[config.mk]
export PLATFORM = asap7
export DESIGN_NAME = dsp_divider
export DESIGN_NICKNAME = d
export VERILOG_FILES = /design/src/rtl/dsp_divider.sv
export SDC_FILE = /design/constraint.sdc
export NUM_CORES = 1
export LEC_CHECK = 0
export ABC_AREA = 1
export BUFFER_PORTS_ARGS = -buffer_cell BUFx4_ASAP7_75t_R
export CAP_MARGIN = 25
export CORE_MARGIN = 2.5
export CORE_UTILIZATION = 40
export CORNER = WC
export DETAILED_ROUTE_END_ITERATION = 6
export PLACE_DENSITY_LB_ADDON = 0.1
export SLEW_MARGIN = 40
export SYNTH_ARGS = -nofsm -noshare
export SYNTH_HDL_FRONTEND = slang
export SYNTH_SLANG_ARGS = --single-unit
[constraint.sdc]
# times in ps, capacitances in fF
create_clock -name clk -period 1270 [get_ports clk]
set_clock_uncertainty 10 [all_clocks]
set_input_delay 63.5 -clock clk [delete_from_list [all_inputs] [get_ports clk]]
set_output_delay 63.5 -clock clk [all_outputs]
set_load 3 [all_outputs]
[src/rtl/dsp_divider.sv]
// Iterative radix-2 restoring divider for RV32M DIV/DIVU/REM/REMU; one quotient bit per cycle.
// Define DSP_DIVIDER_EARLY_OUT_EN to skip the iteration loop for divide-by-zero and signed overflow.
module dsp_divider #(
    parameter int WIDTH = 32,
    parameter int CNT_W = 6
) (
    input  logic             clk,
    input  logic             rst_n,
    input  logic             in_valid,
    output logic             in_ready,
    input  logic [1:0]       op,
    input  logic [WIDTH-1:0] dividend,
    input  logic [WIDTH-1:0] divisor,
    output logic             out_valid,
    input  logic             out_ready,
    output logic [WIDTH-1:0] result,
    output logic             busy
);

    typedef enum logic [1:0] {
        IDLE  = 2'd0,
        CALC  = 2'd1,
        FIXUP = 2'd2,
        DONE  = 2'd3
    } state_t;

    localparam logic [WIDTH-1:0] ZERO_W  = {WIDTH{1'b0}};
    localparam logic [WIDTH-1:0] ONES_W  = {WIDTH{1'b1}};
    localparam logic [WIDTH-1:0] MIN_W   = {1'b1, {(WIDTH-1){1'b0}}};
    localparam logic [CNT_W-1:0] CNT_ONE = {{(CNT_W-1){1'b0}}, 1'b1};
    localparam logic [CNT_W-1:0] CNT_INIT = CNT_W'(WIDTH);

    state_t            state_r;
    logic              op_rem_r;
    logic              q_neg_r;
    logic              r_neg_r;
    logic              div_zero_r;
    logic              ovf_r;
    logic              fix_phase_r;
    logic [CNT_W-1:0]  cnt_r;
    logic [WIDTH-1:0]  rem_r;
    logic [WIDTH-1:0]  quo_r;
    logic [WIDTH-1:0]  dvsr_r;
    logic [WIDTH-1:0]  dividend_raw_r;
    logic [WIDTH-1:0]  result_r;
    logic              in_ready_r;
    logic              out_valid_r;
    logic              busy_r;

    logic              signed_s;
    logic              a_neg_s;
    logic              b_neg_s;
    logic [WIDTH-1:0]  a_mag_s;
    logic [WIDTH-1:0]  b_mag_s;
    logic              div_zero_s;
    logic              ovf_s;
    logic [WIDTH-1:0]  shift_s;
    logic [WIDTH:0]    trial_s;
    logic [WIDTH-1:0]  rem_next_s;
    logic              quo_bit_s;
    logic [WIDTH-1:0]  fix_val_s;

    // Operand decode at accept: signs, magnitudes and special-case detection.
    always_comb begin
        signed_s   = ~op[0];
        a_neg_s    = signed_s & dividend[WIDTH-1];
        b_neg_s    = signed_s & divisor[WIDTH-1];
        // The most negative value negates to itself, which is its correct unsigned magnitude.
        a_mag_s    = a_neg_s ? (ZERO_W - dividend) : dividend;
        b_mag_s    = b_neg_s ? (ZERO_W - divisor) : divisor;
        div_zero_s = (divisor == ZERO_W);
        ovf_s      = signed_s && (dividend == MIN_W) && (divisor == ONES_W);
    end

    // One restoring-division step: trial subtract of the divisor from the shifted remainder.
    always_comb begin
        shift_s = {rem_r[WIDTH-2:0], quo_r[WIDTH-1]};
        trial_s = {1'b0, shift_s} - {1'b0, dvsr_r};
        if (trial_s[WIDTH] == 1'b0) begin
            rem_next_s = trial_s[WIDTH-1:0];
            quo_bit_s  = 1'b1;
        end else begin
            rem_next_s = shift_s;
            quo_bit_s  = 1'b0;
        end
    end

    // Final result select, with divide-by-zero and overflow overriding the computed value.
    always_comb begin
        fix_val_s = ZERO_W;
        if (div_zero_r) begin
            fix_val_s = op_rem_r ? dividend_raw_r : ONES_W;
        end else if (ovf_r) begin
            fix_val_s = op_rem_r ? ZERO_W : dividend_raw_r;
        end else begin
            fix_val_s = op_rem_r ? rem_r : quo_r;
        end
    end

    // Control FSM and datapath registers.
    always_ff @(posedge clk or negedge rst_n) begin
        if (!rst_n) begin
            state_r        <= IDLE;
            op_rem_r       <= 1'b0;
            q_neg_r        <= 1'b0;
            r_neg_r        <= 1'b0;
            div_zero_r     <= 1'b0;
            ovf_r          <= 1'b0;
            fix_phase_r    <= 1'b0;
            cnt_r          <= {CNT_W{1'b0}};
            rem_r          <= ZERO_W;
            quo_r          <= ZERO_W;
            dvsr_r         <= ZERO_W;
            dividend_raw_r <= ZERO_W;
            result_r       <= ZERO_W;
            in_ready_r     <= 1'b1;
            out_valid_r    <= 1'b0;
            busy_r         <= 1'b0;
        end else begin
            case (state_r)
                IDLE: begin
                    if (in_valid && in_ready_r) begin
                        op_rem_r       <= op[1];
                        q_neg_r        <= a_neg_s ^ b_neg_s;
                        r_neg_r        <= a_neg_s;
                        div_zero_r     <= div_zero_s;
                        ovf_r          <= ovf_s;
                        dividend_raw_r <= dividend;
                        dvsr_r         <= b_mag_s;
                        rem_r          <= ZERO_W;
                        quo_r          <= a_mag_s;
                        cnt_r          <= CNT_INIT;
                        fix_phase_r    <= 1'b0;
                        in_ready_r     <= 1'b0;
                        busy_r         <= 1'b1;
`ifdef DSP_DIVIDER_EARLY_OUT_EN
                        state_r        <= (div_zero_s || ovf_s) ? FIXUP : CALC;
`else
                        state_r        <= CALC;
`endif
                    end
                end
                CALC: begin
                    rem_r <= rem_next_s;
                    quo_r <= {quo_r[WIDTH-2:0], quo_bit_s};
                    cnt_r <= cnt_r - CNT_ONE;
                    if (cnt_r == CNT_ONE) begin
                        state_r <= FIXUP;
                    end else begin
                        state_r <= CALC;
                    end
                end
                FIXUP: begin
                    // Sign correction is registered first so the negate adders stay off the result mux path.
                    if (!fix_phase_r) begin
                        quo_r       <= q_neg_r ? (ZERO_W - quo_r) : quo_r;
                        rem_r       <= r_neg_r ? (ZERO_W - rem_r) : rem_r;
                        fix_phase_r <= 1'b1;
                    end else begin
                        result_r    <= fix_val_s;
                        out_valid_r <= 1'b1;
                        fix_phase_r <= 1'b0;
                        state_r     <= DONE;
                    end
                end
                DONE: begin
                    if (out_ready) begin
                        out_valid_r <= 1'b0;
                        in_ready_r  <= 1'b1;
                        busy_r      <= 1'b0;
                        state_r     <= IDLE;
                    end
                end
                default: begin
                    out_valid_r <= 1'b0;
                    in_ready_r  <= 1'b1;
                    busy_r      <= 1'b0;
                    state_r     <= IDLE;
                end
            endcase
        end
    end

    assign in_ready  = in_ready_r;
    assign out_valid = out_valid_r;
    assign result    = result_r;
    assign busy      = busy_r;

endmodule

==> impl_metrics.tcl, run 1 <==
set metrics [dict create \
    finalCriticalPeriod_ps 781.7 \
    boundaryPins 105 \
    totalWireLength_mm 6.213 \
    final_net_count 2265 \
    routed_via_density 7.416 \
    clkTransAtPathRegs_ps 24 \
    setup-violations-final 0 \
    tritoncts.num_buffers 17 \
    drt.antenna.violating_nets 0 \
    drt-wirelength-per-cell_um 2.608 \
    setup_repair_after_global_routing_missed_its_margin "false" \
    die_area_um2 841.6 \
    firstDrtPassIters 4 \
    first_global_vias 15774 \
    post_synth_inst_count 1900 \
    cp_data_arrival_time_ps 851 \
    max_slew_margin_pct 42.76 \
    detailed_place.area_um2 250.3 \
    power_frac_comb_pct 12.5 \
    yosys_warnings 1 \
    timing_worst_slew_pin_value_ps 183.2 \
    die_width_um 29.01 \
    holdWs_ps 6.218 \
    synth.lib_cells_used.distinct 39 \
    period_share_pct 61.55 \
    worst-setup-path-type "flip-flop to flip-flop" \
    port_buffers 104 \
    critical-path-slowest-cell "DFFASRHQNx1" \
    n_antenna_cell 0 \
    crit_path_capture_type "flip-flop" \
    grt_overflow_total 0 \
    synthToLayoutAreaGrowth_pct 14.62 \
    status "completed" \
    seqPwrFrac_pct 36.1 \
    synth_area_um2 230.6 \
    synth_largest_type_area_fraction_pct 29.09 \
    syn-mean-instance-area_um2 0.1214 \
    path_cells "INVx2 -> AND3x1 -> INVx3 -> AND3x1 -> BUFx3 -> INVx2 -> BUFx2 -> AO21x1 -> NOR2x1 -> AOI22x1" \
    power.net_switching_uw 80.08 \
    worst_ep_required_time_ps 1339 \
    place_hpwl_mm 4.810 \
    grt_pass1_wl_mm 9.251 \
    critPathMaxFanout 37 \
    synth_seq_area_share_pct 29.09 \
    synth_area_leaders "DFFASRHQNx1, AO21x1, NOR2x1" \
    layout_common_cells "INVx1, AO21x1, NOR2x1, DFFASRHQNx1, TIEHIx1" \
    synth_top_flop_cell "DFFASRHQNx1" \
    starting_utilization_of_the_core_area_pct 40.58 \
    drive_above_1_share_pct 27.33 \
    power_density_mw_per_mm2 1029 \
    switching_fraction_pct 29.43 \
    max_freq_ghz 1.279 \
    grt_max_degree 71 \
    multiInputGateArea_um2 144.1 \
    die-height_um 29.01 \
    worst_hold_class "input pin to flip-flop" \
    max_cap_viol_count 0 \
    worst_ir_drop_vdd_mv 0.6738 \
    clock_sinks 177 \
    clock_power_share_pct 51.4 \
    timing.critical_path.from_type "flip-flop" \
    cpPeakStageDelay_ps 135 \
    tritoncts "done" \
    post-route-cell-area_um2 264.3 \
    synth.ff_latch_count 177 \
    core_area_um2 568.4 \
    max-clock-path-buffers 2 \
    final_common_cell "INVx1" \
    insertion_delay_ps 119 \
    post-synth-top-area-cell "DFFASRHQNx1" \
    via_total_after_detailed_routing 17666 \
    totalNegativeSetupSlack_ps 0 \
    globalRouteTotalUtil_pct 8.856 \
    timing_max_transition_violations_final 0 \
    std_cell_rows 88 \
    drc_errors 0 \
    ctsRootBufferMaster "BUFx8" \
    asyncSetResetFlopFracSynth_pct 100.0 \
    gp_congestion 0.5844 \
    filler_cell_count 3063 \
    power_leakage_uw 3.526 \
    internal_power_uw 188.5 \
    cts.htree.levels 4 \
    drt_iter0_markers 454 \
    area.sequential_um2 67.10 \
    finalHoldViolCount 0 \
]
registers in the layout, indices dropped and copies added (netlist names):
signal / flops
q_neg_r: 1
r_neg_r: 1
quo_r: 32
op_rem_r: 1
rem_r: 32
fix_phase_r: 1
ovf_r: 1
div_zero_r: 1
result: 32
state_r: 2
in_ready: 1
dividend_raw_r: 32
busy: 1
dvsr_r: 32
out_valid: 1
cnt_r: 6
final timing paths:
check,startpoint,endpoint,slack [ps],cells after the start
max reg2reg,state_r[1]$_DFFE_PN0P_,quo_r[21]$_DFFE_PN0P_,488,10
max in group asynchronous,rst_n,dvsr_r[24]$_DFFE_PN0P_,1081,6
max,state_r[1]$_DFFE_PN0P_,quo_r[21]$_DFFE_PN0P_,488,10
min reg2reg,result[2]$_DFFE_PN0P_,result[2]$_DFFE_PN0P_,72,1
min in group asynchronous,rst_n,dividend_raw_r[15]$_DFFE_PN0P_,17,4
min,dividend[28],dividend_raw_r[28]$_DFFE_PN0P_,6,3
area by class of cell:
cell class / count / share of cell area [%]
clock buffer: 17 / 2.008
clock inverter: 14 / 0.9597
inverter: 253 / 4.269
multi-input combinational: 1364 / 54.50
sequential: 177 / 25.38
tap: 176 / 1.942
tie: 177 / 2.929
timing repair buffer: 204 / 8.009
through the flow:
stage	power (uW)	utilization, %	instances	setup WS [ps]
final	272.1	46.51	2382	488.3
after global routing	280.1	46.51	2382	464.4
after CTS	273.4	46.11	2371	497.1
after detailed placement	131.7	44.03	2287	501.0
after global placement	131.0	43.63	2274	488.5
after floorplan	119.2	-	2076	684.5
routing by layer:
layer	global-route usage, %	wire length [um]
M2	21.24	2555
M3	17.36	2964
M4	2.898	585
M5	1.545	107
M6	0	0
M7	0	0
critical path, delay by kind of cell (launching register included):
family / cells / cell delay [ps]
buffers and inverters: 5 / 391
AND/OR/NAND/NOR: 3 / 123
flip-flops: 1 / 135
AO/OA/AOI/OAI: 2 / 64
power groups by stage:
stage	Combinational, uW	Clock [uW]	Sequential [uW]
3_5_place_dp	31.1	0	101
5_1_grt	35.9	146	98.2
3_3_place_gp	30.4	0	101
4_1_cts	33.5	142	98.4
6_report	34.0	140	98.3
2_1_floorplan	18.6	0	101
cells in the mapped netlist (2+ instances only):
cell type and instances:
AND2x2 96, AND3x1 49, AND4x1 18, AND5x1 5, AO21x1 236, AO221x1 2, AO32x1 4, AOI21x1 139
AOI221x1 3, AOI22x1 21, BUFx2 86, BUFx3 14, BUFx4f 2, DFFASRHQNx1 177, INVx1 245, INVx2 8
MAJx2 12, NAND2x1 118, NAND2x2 3, NAND3x1 13, NOR2x1 209, NOR3x1 13, OA211x2 39, OA21x2 90
OAI21x1 99, OAI22x1 34, OR2x2 6, OR3x1 33, OR4x1 7, XNOR2x1 3, XNOR2x2 38, XOR2x2 71
kinds of logic after synthesis:
logic type               Yosys count  synth area share [%]
AND/OR/NAND/NOR                  570                 22.74
flip-flops                       177                 29.09
buffers and inverters            358                 8.421
other                              1               0.01897
adder cells (fa/ha/maj)           13                0.7713
XOR/XNOR                         112                 7.808
AO/OA/AOI/OAI                    669                 31.15
what timing repair did:
action,CTS,global route
hold buffers,53,0
setup buffers,0,0
endpoints found under the hold margin,124,0
No activity file was read; power rests on OpenSTA's default activity.
==> inputs of run 2 (changes only) <==
ABC_AREA = 0   (was 1)
clock period = 750 ps   (was 1270 ps; I/O delays follow)
==> impl_metrics.tcl, run 2 <==
set metrics [dict create \
    synth.ff_latch_count 177 \
    drive_above_1_share_pct 42.33 \
    clock_power_share_pct 11.8 \
    via_total_after_detailed_routing 17816 \
    synth_area_um2 216.3 \
    switching_fraction_pct 40.74 \
    critPathMaxFanout 14 \
    worst-setup-path-type "flip-flop to flip-flop" \
    max-clock-path-buffers 2 \
    power_density_mw_per_mm2 7795 \
    worstReg2RegStart "dvsr_r[0]$_DFFE_PN0P_" \
    critPathTopFamily "compound AO/OA/AOI/OAI gates" \
    grt_overflow_total 0 \
    synth.lib_cells_used.distinct 39 \
    r2r-end "rem_r[13]$_DFFE_PN0P_" \
    ctsRootBufferMaster "BUFx8" \
    die_width_um 28.25 \
    min-delay-start "dividend[8]" \
    cp_data_arrival_time_ps 788 \
    firstDrtPassIters 4 \
    drt-wirelength-per-cell_um 2.705 \
    period_share_pct 95.09 \
    path_cells "INVx1 -> AND2x2 -> FAx1 -> MAJx2 -> OA211x2 -> AO21x1 -> AO21x1 -> AO21x1 -> BUFx2 -> AND3x1 -> XNOR2x2 -> AO221x1 -> OA21x2" \
    max_freq_ghz 1.402 \
    critical_path_buf_inv_count 2 \
    max_cap_viol_count 0 \
    globalRouteTotalUtil_pct 9.091 \
    internal_power_uw 1192 \
    power_frac_comb_pct 63.3 \
    crit_path_capture_type "flip-flop" \
    starting_utilization_of_the_core_area_pct 40.68 \
    drt.antenna.violating_nets 0 \
    timing_max_transition_violations_final 0 \
    syn-mean-instance-area_um2 0.1297 \
    drc_errors 0 \
    finalCriticalPeriod_ps 713.2 \
    critical_path.most_common_cell "AO21x1" \
    post-synth-top-area-cell "DFFASRHQNx1" \
    synth_most_common_cell "AO21x1" \
    gp_congestion 0.5869 \
    port_buffers 104 \
    post_synth_inst_count 1668 \
    final_net_count 2157 \
    final_common_cell "BUFx2" \
    power.net_switching_uw 820.9 \
    holdWs_ps 8.635 \
    post-route-cell-area_um2 258.5 \
    grt_pass1_wl_mm 9.101 \
    critical-path-slowest-cell "DFFASRHQNx1" \
    cell_depth_of_the_worst_hold_path 4 \
    yosys_warnings 1 \
    core_area_um2 531.7 \
    detailed_place.area_um2 240.3 \
    timing_worst_slew_pin_value_ps 210.2 \
    tritoncts.num_buffers 17 \
    layout_common_cells "BUFx2, AO21x1, OA21x2, DFFASRHQNx1, TIEHIx1" \
    synth_area_leaders "DFFASRHQNx1, OA21x2, AO21x1" \
    power_leakage_uw 2.693 \
    cpPeakStageDelay_ps 86 \
    worst_ir_drop_vdd_mv 2.224 \
    status "completed" \
    tritoncts "done" \
    min_delay_worst_endpoint "dividend_raw_r[8]$_DFFE_PN0P_" \
    place_hpwl_mm 4.586 \
    cts.htree.levels 4 \
    setup-violations-final 0 \
    synth_top_flop_cell "DFFASRHQNx1" \
    filler_cell_count 2798 \
    cts_setup_buffers 0 \
    setup_repair_after_global_routing_missed_its_margin "false" \
    n_antenna_cell 0 \
    insertion_delay_ps 120 \
    totalWireLength_mm 6.134 \
    boundaryPins 105 \
    ff2ff_setup_slack_ps 37 \
    worstRegToRegCells 13 \
    drt_iter0_markers 407 \
    grt_max_degree 68 \
    routed_via_density 7.855 \
    asyncSetResetFlopFracSynth_pct 100.0 \
    seqPwrFrac_pct 24.8 \
    synthToLayoutAreaGrowth_pct 19.52 \
    clkTransAtPathRegs_ps 21 \
    std_cell_rows 85 \
    die_area_um2 798.2 \
    die-height_um 28.25 \
    timing.critical_path.from_type "flip-flop" \
    first_global_vias 15988 \
    finalHoldViolCount 0 \
    worst_hold_class "input pin to flip-flop" \
    totalNegativeSetupSlack_ps 0 \
    max_slew_margin_pct 34.32 \
    synth_seq_area_share_pct 31.02 \
    netlist_top_cells_count "AO21x1, DFFASRHQNx1, OA21x2, INVx1, BUFx2" \
    synth_largest_type_area_fraction_pct 31.02 \
    clock_sinks 177 \
    worst_ep_required_time_ps 825 \
]
run 2: cell count changes in the layout (fill, tap and decap cells not counted), sizes merged, moves of 33 or more:
cell,delta
XNOR2,+57
AND3,+37
OAI21,-60
INV,-125
AO21,-38
AOI21,-117
BUF,+139
XOR2,-33
AO221,+35
OA21,+87
NOR2,-165
run 2: worst max path at each step:
| stage | cells after the start | to | slack [ps] | start |
|---|---|---|---|---|
| 2_1_floorplan | 9 | rem_r[31]$_DFFE_PN0P_ | 32 | rem_r[0]$_DFFE_PN0P_ |
| 3_3_place_gp | 13 | rem_r[17]$_DFFE_PN0P_ | 28 | dvsr_r[0]$_DFFE_PN0P_ |
| 3_5_place_dp | 13 | rem_r[17]$_DFFE_PN0P_ | 25 | dvsr_r[0]$_DFFE_PN0P_ |
| 4_1_cts | 13 | rem_r[17]$_DFFE_PN0P_ | 15 | dvsr_r[0]$_DFFE_PN0P_ |
| 5_1_grt | 13 | rem_r[13]$_DFFE_PN0P_ | 11 | dvsr_r[0]$_DFFE_PN0P_ |
| 6_report | 13 | rem_r[13]$_DFFE_PN0P_ | 37 | dvsr_r[0]$_DFFE_PN0P_ |
run 2: layer usage:
layer  wire, um  global-route usage (%)  up-vias
M1            -                       -     6593
M7            0                       0        -
M5          146                   1.840        2
M3         3064                   18.88      957
M2         2407                   20.65    10170
M4          515                   2.580       94
M6            0                       0        0
run 2: cells by family after synthesis:
logic type | share of synthesized area, %
adder cells (fa/ha/maj) | 0.7011
XOR/XNOR | 10.08
AND/OR/NAND/NOR | 20.47
buffers and inverters | 6.559
other | 0.02022
AO/OA/AOI/OAI | 31.14
flip-flops | 31.02
run 2: power by group through the flow:
| stage | combinational, uW | clock [uW] | sequential, uW |
|---|---|---|---|
| 2_1_floorplan | 1040 | 0 | 480 |
| 3_3_place_gp | 1230 | 0 | 502 |
| 3_5_place_dp | 1250 | 0 | 503 |
| 4_1_cts | 1260 | 241 | 500 |
| 5_1_grt | 1330 | 249 | 508 |
| 6_report | 1280 | 238 | 500 |
run 2: timing repair:
action / 4_1_cts / 5_1_grt
hold buffers: 114 / 1
setup endpoints to repair: 0 / 3
endpoints found under the hold margin: 133 / 13
run 2: metrics by stage:
step | instances | power (uW) | util, % | setup WS [ps]
floorplan | 1844 | 1522 | - | 32.05
CTS | 2256 | 2001 | 48.16 | 14.70
finish | 2268 | 2015 | 48.62 | 36.83
detailed placement | 2111 | 1750 | 45.20 | 24.90
global placement | 2102 | 1736 | 44.96 | 27.97
global route | 2268 | 2090 | 48.62 | 10.87
run 2: area by class of cell:
| class | instances | area [um2] | share of cell area [%] |
|---|---|---|---|
| flip-flops and latches | 177 | 67.10 | 25.96 |
| inverters | 127 | 5.584 | 2.160 |
| well taps | 170 | 4.957 | 1.918 |
| repair buffers | 341 | 30.78 | 11.91 |
| clock buffers | 19 | 5.715 | 2.211 |
| clock inverters | 12 | 1.618 | 0.6261 |
| tie cells | 177 | 7.742 | 2.995 |
| multi-input cells | 1245 | 135.0 | 52.23 |
run 2: worst min-delay path: cells and delay by family:
kind                   cells  cell delay [ps]
buffers and inverters      3               92
AOI/OAI and AO/OA          1               30
==> inputs of run 3 (changes only) <==
==> constraint.sdc (replaced) <==
# times in ps, capacitances in fF
create_clock -name clk -period 750 [get_ports clk]
set_clock_uncertainty 10 [all_clocks]
set_input_delay 112.5 -clock clk [delete_from_list [all_inputs] [get_ports clk]]
set_output_delay 112.5 -clock clk [all_outputs]
set_load 3 [all_outputs]
==> impl_metrics.tcl, run 3 (synthesis gave the netlist of run 2 again) <==
set metrics [dict create \
    status "completed" \
    port_buffers 104 \
    ff2ff_setup_slack_ps 21 \
    final_common_cell "AO21x1" \
    worst-setup-path-type "flip-flop to flip-flop" \
    max_freq_ghz 1.371 \
    worst_ir_drop_vdd_mv 2.647 \
    totalWireLength_mm 5.980 \
    holdWs_ps 11.67 \
    r2r-end "rem_r[17]$_DFFE_PN0P_" \
    ctsRootBufferMaster "BUFx8" \
    boundaryPins 105 \
    n_antenna_cell 0 \
    period_share_pct 97.26 \
    gp_congestion 0.5817 \
    power_density_mw_per_mm2 7963 \
    max_cap_viol_count 0 \
    power_leakage_uw 2.658 \
    timing.critical_path.from_type "flip-flop" \
    final_net_count 2057 \
    std_cell_rows 85 \
    clkTransAtPathRegs_ps 20 \
    cpPeakStageDelay_ps 94 \
    totalNegativeSetupSlack_ps 0 \
    finalCriticalPeriod_ps 729.4 \
    crit_path_capture_type "flip-flop" \
    critical-path-slowest-cell "DFFASRHQNx1" \
    cts_setup_buffers 0 \
    clock_sinks 177 \
    globalRouteTotalUtil_pct 8.845 \
    layout_common_cells "AO21x1, OA21x2, DFFASRHQNx1, TIEHIx1, INVx1" \
    cts.htree.levels 4 \
    critical_path_buf_inv_count 2 \
    die-height_um 28.25 \
    die_width_um 28.25 \
    setup_repair_after_global_routing_missed_its_margin "false" \
    drt-wirelength-per-cell_um 2.758 \
    max_slew_margin_pct 41.50 \
    core_area_um2 531.7 \
    via_total_after_detailed_routing 17472 \
    synthToLayoutAreaGrowth_pct 16.69 \
    drt.antenna.violating_nets 0 \
    critical_path.most_common_cell "AO21x1" \
    setup-violations-final 0 \
    critPathTopFamily "compound AO/OA/AOI/OAI gates" \
    tritoncts "done" \
    drc_errors 0 \
    insertion_delay_ps 121 \
    cp_data_arrival_time_ps 803 \
    path_cells "INVx1 -> AND2x2 -> FAx1 -> MAJx2 -> OA211x2 -> AO21x1 -> AO21x1 -> AO21x1 -> AND2x2 -> BUFx2 -> OA33x2 -> OAI21x1 -> AO21x1" \
    worst_ep_required_time_ps 823 \
    worstRegToRegCells 13 \
    critPathMaxFanout 24 \
    worst_hold_class "input pin to async pin" \
    timing_max_transition_violations_final 0 \
    grt_pass1_wl_mm 8.840 \
    place_hpwl_mm 4.601 \
    grt_overflow_total 0 \
    firstDrtPassIters 4 \
    starting_utilization_of_the_core_area_pct 40.68 \
    finalHoldViolCount 0 \
    routed_via_density 8.059 \
    post_cts_resized 0 \
    drive_above_1_share_pct 39.44 \
    max-clock-path-buffers 2 \
    tritoncts.num_buffers 17 \
    timing_worst_slew_pin_value_ps 187.2 \
    first_global_vias 15268 \
    drt_iter0_markers 448 \
    grt_max_degree 83 \
    worstReg2RegStart "dvsr_r[0]$_DFFE_PN0P_" \
    die_area_um2 798.2 \
]
-- run 3: cell types whose count changed in the layout (fill, tap and decap cells not counted), moves of 2 or more --
cell     delta
BUFx3       +6
INVx3       -2
BUFx2     -108
INVx5       +2
BUFx16f     +3
-- run 3: layer usage --
metal  up-vias  routed length (um)  global-route usage [%]  share of wire (%)
M7           -                   0                       0                  0
M6           0                   0                       0                  0
M5           2                 157                   1.885                2.6
M4          99                 545                   3.047                9.1
M3         910                2963                   18.04                 50
M2       10068                2313                   19.92                 39
M1        6393                   -                       -                  -
-- run 3: area by class of cell --
| class | instances | area [um2] |
|---|---|---|
| clock buffers | 20 | 5.788 |
| clock inverters | 11 | 1.589 |
| fillers | 2825 | 279.3 |
| inverters | 127 | 5.584 |
| multi-input cells | 1245 | 135.0 |
| flip-flops and latches | 177 | 67.10 |
| well taps | 170 | 4.957 |
| tie cells | 177 | 7.742 |
| repair buffers | 241 | 24.67 |
-- run 3: report_power, final --
group	switching (uW)	total (uW)	leakage (uW)	internal, uW
Sequential	114	500	0.443	385
Clock	103	240	0.146	137
Combinational	597	1270	2.07	671
Total	814	2010	2.66	1190
-- run 3: worst max-delay path by stage --
stage / start / endpoint / slack [ps] / depth (start not counted)
6_report: dvsr_r[0]$_DFFE_PN0P_ / rem_r[17]$_DFFE_PN0P_ / 21 / 13
5_1_grt: dvsr_r[0]$_DFFE_PN0P_ / rem_r[17]$_DFFE_PN0P_ / 0.05 / 13
4_1_cts: dvsr_r[0]$_DFFE_PN0P_ / rem_r[17]$_DFFE_PN0P_ / 18 / 13
3_5_place_dp: divisor[4] / dvsr_r[31]$_DFFE_PN0P_ / -7 / 11
3_3_place_gp: divisor[4] / dvsr_r[30]$_DFFE_PN0P_ / 0.8 / 11
2_1_floorplan: divisor[4] / dvsr_r[31]$_DFFE_PN0P_ / 10 / 10
-- run 3: timing repair --
| item | 4_1_cts | 5_1_grt |
|---|---|---|
| hold buffers | 1 | 0 |
| hold endpoints to repair | 1 | 0 |
| endpoints found under the setup margin | 0 | 0 |
-- run 3: through the flow --
stage                     total power [uW]  util, %  area [um2]  setup WS (ps)  cells
after floorplan                       1522        -       224.0          10.38   1844
after global placement                1735    45.05       239.5         0.8156   2108
after detailed placement              1754    45.49       241.8         -6.656   2123
after CTS                             1997    46.89       249.3          18.33   2155
after global routing                  2087    47.47       252.4        0.04624   2168
final                                 2010    47.47       252.4          20.56   2168
